<file path="src/rtl/lfsr_gen.sv">
// Configurable Fibonacci/Galois LFSR with seed register, wrap detection and period measurement.
// Optional macro LFSR_LOCKUP_RECOVER_EN: a step from the all-zero state reloads SEED.
module lfsr_gen #(
  parameter int               WIDTH    = 4,
  parameter logic [WIDTH-1:0] FIB_TAPS = 4'b1100,
  parameter logic [WIDTH-1:0] GAL_TAPS = 4'b0011,
  parameter logic [WIDTH-1:0] SEED     = 4'b0001
) (
  input  logic             clk,
  input  logic             reset,
  input  logic             en,
  input  logic             load,
  input  logic [WIDTH-1:0] seed_in,
  input  logic             mode,
  output logic [WIDTH-1:0] q,
  output logic             wrap,
  output logic [WIDTH-1:0] period,
  output logic             lockup
);

  logic [WIDTH-1:0] seed_q;
  logic [WIDTH-1:0] cnt;
  logic [WIDTH-1:0] q_next;
  logic             hit;

  function automatic logic [WIDTH-1:0] fib_step(input logic [WIDTH-1:0] s);
    return {s[WIDTH-2:0], ^(s & FIB_TAPS)};
  endfunction

  function automatic logic [WIDTH-1:0] gal_step(input logic [WIDTH-1:0] s);
    return {s[WIDTH-2:0], 1'b0} ^ (s[WIDTH-1] ? GAL_TAPS : '0);
  endfunction

  always_comb begin
    q_next = mode ? gal_step(q) : fib_step(q);
    hit    = (q_next == seed_q);
  end

  // State update: reset > load > step > hold
  always_ff @(posedge clk) begin
    if (reset) begin
      q      <= SEED;
      seed_q <= SEED;
      cnt    <= '0;
      period <= '0;
      wrap   <= 1'b0;
    end else if (load) begin
      q      <= seed_in;
      seed_q <= seed_in;
      cnt    <= '0;
      wrap   <= 1'b0;
    end else if (en) begin
`ifdef LFSR_LOCKUP_RECOVER_EN
      if (q == '0) begin
        q      <= SEED;
        seed_q <= SEED;
        cnt    <= '0;
        wrap   <= 1'b0;
      end else begin
`else
      begin
`endif
        q    <= q_next;
        wrap <= hit;
        if (hit) begin
          cnt    <= '0;
          period <= cnt + 1'b1;
        end else begin
          cnt <= cnt + 1'b1;
        end
      end
    end else begin
      wrap <= 1'b0;
    end
  end

  assign lockup = (q == '0);

endmodule

</file>
<file path="config.mk">
export PLATFORM = ihp-sg13g2
export DESIGN_NAME = lfsr_gen
export DESIGN_NICKNAME = d
export VERILOG_FILES = /design/src/rtl/lfsr_gen.sv
export SDC_FILE = /design/constraint.sdc
export NUM_CORES = 1
export LEC_CHECK = 0
export ABC_AREA = 1
export BUFFER_PORTS_ARGS = -buffer_cell sg13g2_buf_2
export CAP_MARGIN = 20
export CELL_PAD_IN_SITES_DETAIL_PLACEMENT = 0
export CELL_PAD_IN_SITES_GLOBAL_PLACEMENT = 1
export CORE_AREA = 18 18 81 84
export DETAILED_ROUTE_END_ITERATION = 12
export DIE_AREA = 0 0 99 102
export PLACE_DENSITY_LB_ADDON = 0.1
export SLEW_MARGIN = 40
export SYNTH_ARGS = -nofsm -noshare
export SYNTH_HDL_FRONTEND = slang
export SYNTH_SLANG_ARGS = --single-unit
export TNS_END_PERCENT = 1
</file>
<file path="constraint.sdc">
create_clock -name clk -period 2 [get_ports clk]
set_input_delay 0 -clock clk [delete_from_list [all_inputs] [get_ports clk]]
set_output_delay 0 -clock clk [all_outputs]
set_load 0.02 [all_outputs]
</file>
==> flow_metrics.py, run 1 <==
metrics = {
    "setup_path": {
        "cp_slowest_cell": "dfrbpq_1",
        "path_class": "flip-flop to flip-flop",
        "worst_setup_path_start_kind": "flip-flop",
        "cp_top_family": "simple AND/OR/NAND/NOR gates",
        "cp_max_fo": 6,
        "cp_num_buf_inv": 0,
        "max_stage_delay_ns": 0.26,
        "worstPathCellList": "nand3_1, nand3_1, nand2_2, nor2b_2, nand3_1, nand2_1, nand2_1, nor2b_1",
        "r2r_slack_ns": 0.90,
        "crit_top_cell": "nand3_1",
        "worstPathArrival_ns": 1.17,
        "worstPathRequired_ns": 2.06,
        "endpoint_kind": "flip-flop",
    },
    "power_and_ir_drop": {
        "cellPowerDensity_nw_per_um2": 331,
        "p_leak_nw": 129,
        "finalPower_mw": 0.680,
        "ir_worst_vdd_mv": 4.99,
    },
    "run_status": {
        "status": "completed",
    },
    "layout": {
        "drive_gt1_share_pct": 22.0,
        "fillers": 242,
        "n_antenna_cell": 0,
        "final_nets": 167,
        "multi_input_area_sq_um": 722,
        "ff_latch_area_sq_um": 833,
        "syn2layout_area_growth_pct": 23.5,
    },
    "routing": {
        "metal2_length_um": 1670,
        "wire_per_inst_um": 18.0,
        "drt_iter0_drc": 56,
        "routed-wl-metal3_um": 1100,
        "vias": 772,
        "drt_first_pass_iters": 4,
        "route.detailed.drc": 0,
        "wl_um": 2870,
        "routed_via_density": 4.86,
        "dr_wl_metal4_um": 91,
        "ant_nets": 0,
    },
    "cts": {
        "clockBufferDepth": 2,
        "cts_root_buf": "buf_2",
        "cts_setup_buffers": 0,
        "clock_latency_ns": 0.19,
        "path_clk_slew_ns": 0.06,
        "cts.sink_count": 17,
        "cts_max_level": 2,
        "cts_buffers": 5,
        "ctsResizeCount": 0,
        "cts_tree": "built",
    },
    "synth": {
        "ys_top_cells_by_area": "dfrbpq_1, nand2_1, nand3_1, a21oi_1, inv_1",
        "synth_largest_area_cell": "dfrbpq_1",
        "ys_seq_area_share_pct": 50.1,
        "post_synth_most_frequent_cells": "nand2_1, dfrbpq_1, nand3_1, inv_1, a21oi_1",
        "synth_seq_cells": 17,
        "yosysMostFrequentCell": "nand2_1",
        "synth_area_sq_um": 1660,
        "synth_cell_type_count": 20,
        "synth.top_cell.area_share_pct": 50.1,
        "synthCells": 114,
        "synth.avg_cell_area_sq_um": 14.6,
        "synth_ff_type": "dfrbpq_1",
        "yosys_warnings": 1,
    },
    "placement": {
        "portBuffers": 18,
        "pre_cts_ws_ns": 0.916,
        "place_hpwl_um": 2330,
        "gp_congestion": 0.439,
    },
    "grt": {
        "antenna_found_initial": 0,
        "grt_max_degree": 8,
        "grt_pass1_vias": 832,
        "grt_pass1_wl_um": 4910,
        "overflow": 0,
        "grtUsageTotal_pct": 4.54,
    },
    "sta": {
        "max_freq_ghz": 0.906,
        "period_minus_slack_ns": 1.10,
        "fin_skew_ns": 0.00627,
        "setup_ws_ns": 0.896,
        "drv_slew": 0,
        "hold_violations": 0,
        "relSlewSlack_pct": 92.9,
        "rsz0062_at_grt": "false",
        "drv_fanout": 0,
        "tightest_slew_ns": 0.178,
        "setup_violations": 0,
        "setup_tns_ns": 0,
        "finalCritPeriodShare_pct": 55.2,
    },
    "floorplan": {
        "start_util_pct": 41.4,
        "io_pins": 19,
        "core_area_sq_um": 4010,
        "taps": 0,
        "die_h_um": 102,
        "fp.dieW_um": 99,
        "fp-row-count": 17,
        "die_area_sq_um": 10100,
    },
    "run": {
        "cap_violations": 0,
    },
    "min_path": {
        "hold_path.class": "primary input to flip-flop",
    },
}
-- cell type report --
type,count,area share [%]
Clock buffer,5,2.21
Clock inverter,3,0.796
Inverter,16,4.51
Multi-Input combinational cell,79,35.2
Sequential cell,17,40.6
Tie cell,17,6.01
Timing Repair Buffer,22,10.7
-- layout by cell type (no fill, tap or decap), types with 8 or more instances in the layout --
cell type,instances
nand2_1,22
dfrbpq_1,17
a21oi_1,8
inv_1,16
nand3_1,14
buf_2,23
tiehi,17
-- cell families (layout without fill, tap and decap cells) --
kind of cell           after synthesis  in the layout  share of synthesized area (%)
AND/OR/NAND/NOR                     59             59                           30.7
flip-flops                          17             17                           50.1
buffers and inverters               17             46                           6.00
AO/OA/AOI/OAI                       16             16                           9.28
XOR/XNOR                             4              4                           3.49
other                                1             17                          0.437
-- path summary, 6_finish.rpt --
check,start,to,cells past startpoint
worst max-delay path,q[3],period[1],8
worst min-delay path,seed_in[2],seed_q[2],3
worst max register to register,q[3],period[1],8
worst min register to register,seed_q[0],seed_q[0],2
-- registers in the layout, summed over array words and instances (netlist names) --
register,count
q,4
wrap,1
seed_q,4
period,4
cnt,4
-- metal layers --
metal / part of all wire, % / GRT usage, %
Metal2: 58 / 12.2
Metal3: 38 / 6.50
Metal4: 3.2 / 0
Metal5: 0 / 0
-- where the power goes --
| group | switching [mW] | internal [mW] |
|---|---|---|
| clock | 0.0769 | 0.0541 |
| sequential | 0.00808 | 0.470 |
| combinational | 0.0410 | 0.0290 |
-- stage by stage --
| stage | area (sq um) | hold WS (ns) | cells | utilization, % |
|---|---|---|---|---|
| 6_report | 2050 | 0.0155 | 159 | 51.2 |
| 5_1_grt | 2050 | 0.0234 | 159 | 51.2 |
| 4_1_cts | 2040 | 0.00109 | 158 | 50.8 |
| 3_5_place_dp | 1940 | 0.188 | 148 | 48.4 |
| 3_3_place_gp | 1940 | 0.187 | 148 | 48.4 |
| 2_1_floorplan | 1780 | 0.0527 | 130 | - |
-- worst min-delay path, delay by kind of cell --
kind                   cells  cell delay, ns
buffers and inverters      1            0.07
AND/OR/NAND/NOR            1            0.04
AO/OA/AOI/OAI              1            0.05
-- what timing repair did --
action                     4_1_cts  5_1_grt
hold endpoints to repair         4        1
setup endpoints to repair        0        0
hold buffers                     2        1
Note: power is estimated with default switching activity, not from simulation.
==> run 2, diff against run 1 <==
- CORE_AREA: 18 18 81 84 -> unset
- CORE_UTILIZATION: unset -> 38
- DIE_AREA: 0 0 99 102 -> unset
- clock period: 2 -> 1 ns (I/O delays scaled with it)
==> run 2 against run 1 <==
The run now ends with setup timing unresolved; wire length is 3.8% higher; final area is 5.2% higher; critical path depth is 3 higher; die area is 1.3% higher; critical path type unchanged; largest cell class unchanged; highest routed layer unchanged.
==> flow_metrics.py, run 2 (synthesis results as in run 1) <==
metrics = {
    "run_status": {
        "status": "finished, violations left",
        "violations": "setup timing",
    },
    "cts": {
        "path_clk_slew_ns": 0.06,
        "cts_root_buf": "buf_2",
        "clock_latency_ns": 0.19,
        "clockBufferDepth": 2,
        "cts_max_level": 2,
        "cts_buffers": 5,
        "cts_tree": "built",
        "cts.sink_count": 17,
    },
    "floorplan": {
        "fp.dieW_um": 101,
        "die_area_sq_um": 10200,
        "start_util_pct": 39.3,
        "taps": 0,
        "die_h_um": 101,
        "fp-row-count": 17,
        "io_pins": 19,
        "core_area_sq_um": 4230,
    },
    "sta": {
        "fin_skew_ns": 0.00383,
        "max_freq_ghz": 0.998,
        "rsz0062_at_grt": "true",
        "setup_violations": 1,
        "finalCritPeriodShare_pct": 100,
        "drv_slew": 0,
        "worst_hold_slack_ns": 0.0252,
        "relSlewSlack_pct": 93.2,
        "hold_violations": 0,
        "drv_fanout": 0,
        "tightest_slew_ns": 0.171,
        "setup_tns_ns": -0.00241,
        "setup_ws_ns": -0.00241,
        "period_minus_slack_ns": 1.00,
    },
    "layout": {
        "multi_input_area_sq_um": 742,
        "drive_gt1_share_pct": 26.2,
        "ff_latch_area_sq_um": 838,
        "final_cell_mix": "buf_2, nand2_1, tiehi",
        "n_antenna_cell": 0,
        "stdcell_count": 168,
        "syn2layout_area_growth_pct": 29.9,
        "final_nets": 176,
        "fin_area_sq_um": 2160,
        "fillers": 273,
        "post-route-util_pct": 51.1,
        "final_common_cell": "buf_2",
    },
    "grt": {
        "grtUsageTotal_pct": 4.39,
        "overflow": 0,
        "grt_max_degree": 8,
        "grt_pass1_wl_um": 4760,
        "antenna_found_initial": 0,
        "grt_pass1_vias": 838,
    },
    "setup_path": {
        "worst_setup_path_start_kind": "flip-flop",
        "startpoint": "q[3]",
        "endpoint_kind": "flip-flop",
        "cp_max_fo": 5,
        "worstPathCellList": "inv_2, nand2_2, nand3_1, nand2_1, nand2_1, nand2_2, nand3_1, buf_4, nand2_1, nand2_1, nor2b_1",
        "path_class": "flip-flop to flip-flop",
        "worstPathRequired_ns": 1.07,
        "worstPathArrival_ns": 1.07,
        "crit_top_cell": "nand2_1",
        "max_stage_delay_ns": 0.22,
        "cp_slowest_cell": "dfrbpq_2",
        "r2r-start": "q[3]",
    },
    "power_and_ir_drop": {
        "finalPower_mw": 1.38,
        "cellPowerDensity_nw_per_um2": 638,
        "p_leak_nw": 135,
        "ir_worst_vdd_mv": 6.23,
    },
    "run": {
        "cap_violations": 0,
    },
    "placement": {
        "place_hpwl_um": 2290,
        "placed_area_sq_um": 1990,
        "pre_cts_ws_ns": 0.000998,
        "place_inst": 153,
        "gp_congestion": 0.447,
        "portBuffers": 18,
    },
    "routing": {
        "route.detailed.drc": 0,
        "drt_first_pass_iters": 4,
        "wire_per_inst_um": 17.7,
        "routed_via_density": 4.95,
        "wl_um": 2980,
        "ant_nets": 0,
        "vias": 832,
        "drt_iter0_drc": 34,
    },
    "min_path": {
        "hold_path.class": "primary input to flip-flop",
        "min_from": "seed_in[0]",
    },
}
[run 2: changes by cell type in the layout (fill, tap and decap cells not counted)]
cell	delta
buf_4	+1
dfrbpq_2	+3
nand2_1	-4
dfrbpq_1	-3
a21oi_1	-1
nand2_2	+4
a21oi_2	+1
dlygate4sd3_1	+1
buf_1	+7
[run 2: routing by layer]
metal   wire, um  part of all wire, %  up-vias  global-route usage (%)
Metal3      1280                   43       18                    7.16
Metal2      1620                   55      344                    10.9
Metal5         0                    0        -                       0
Metal1         -                    -      470                       -
Metal4        71                  2.4        0                       0
[run 2: final cells by class]
cell class                 instances  share of cell area [%]
clock inverter                     3                   0.756
multi-input combinational         79                    34.4
timing repair buffer              31                    13.9
sequential                        17                    38.8
inverter                          16                    4.29
tie                               17                    5.71
clock buffer                       5                    2.10
[run 2: power by group]
| part | total [mW] | internal (mW) | switching [mW] |
|---|---|---|---|
| combinational | 0.156 | 0.0662 | 0.0901 |
| sequential | 0.956 | 0.943 | 0.0133 |
| clock | 0.265 | 0.108 | 0.157 |
[run 2: worst paths after layout]
kind               end  slack (ns)  cells past startpoint
max          period[0]      -0.002                     11
min          seed_q[0]        0.03                      3
max reg2reg  period[0]      -0.002                     11
min reg2reg  seed_q[2]        0.32                      2
[run 2: critical path: cells and delay by family (launching register included)]
| kind | cells | cell delay (ns) |
|---|---|---|
| buffers and inverters | 2 | 0.15 |
| DFF | 1 | 0.22 |
| and+or+nand+nor | 9 | 0.53 |
[run 2: timing repair]
action	4_1_cts	5_1_grt
pin swaps	2	4
hold endpoints to repair	7	0
setup buffers	1	2
endpoints found under the setup margin	4	8
resized for setup	1	6
hold buffers	4	0
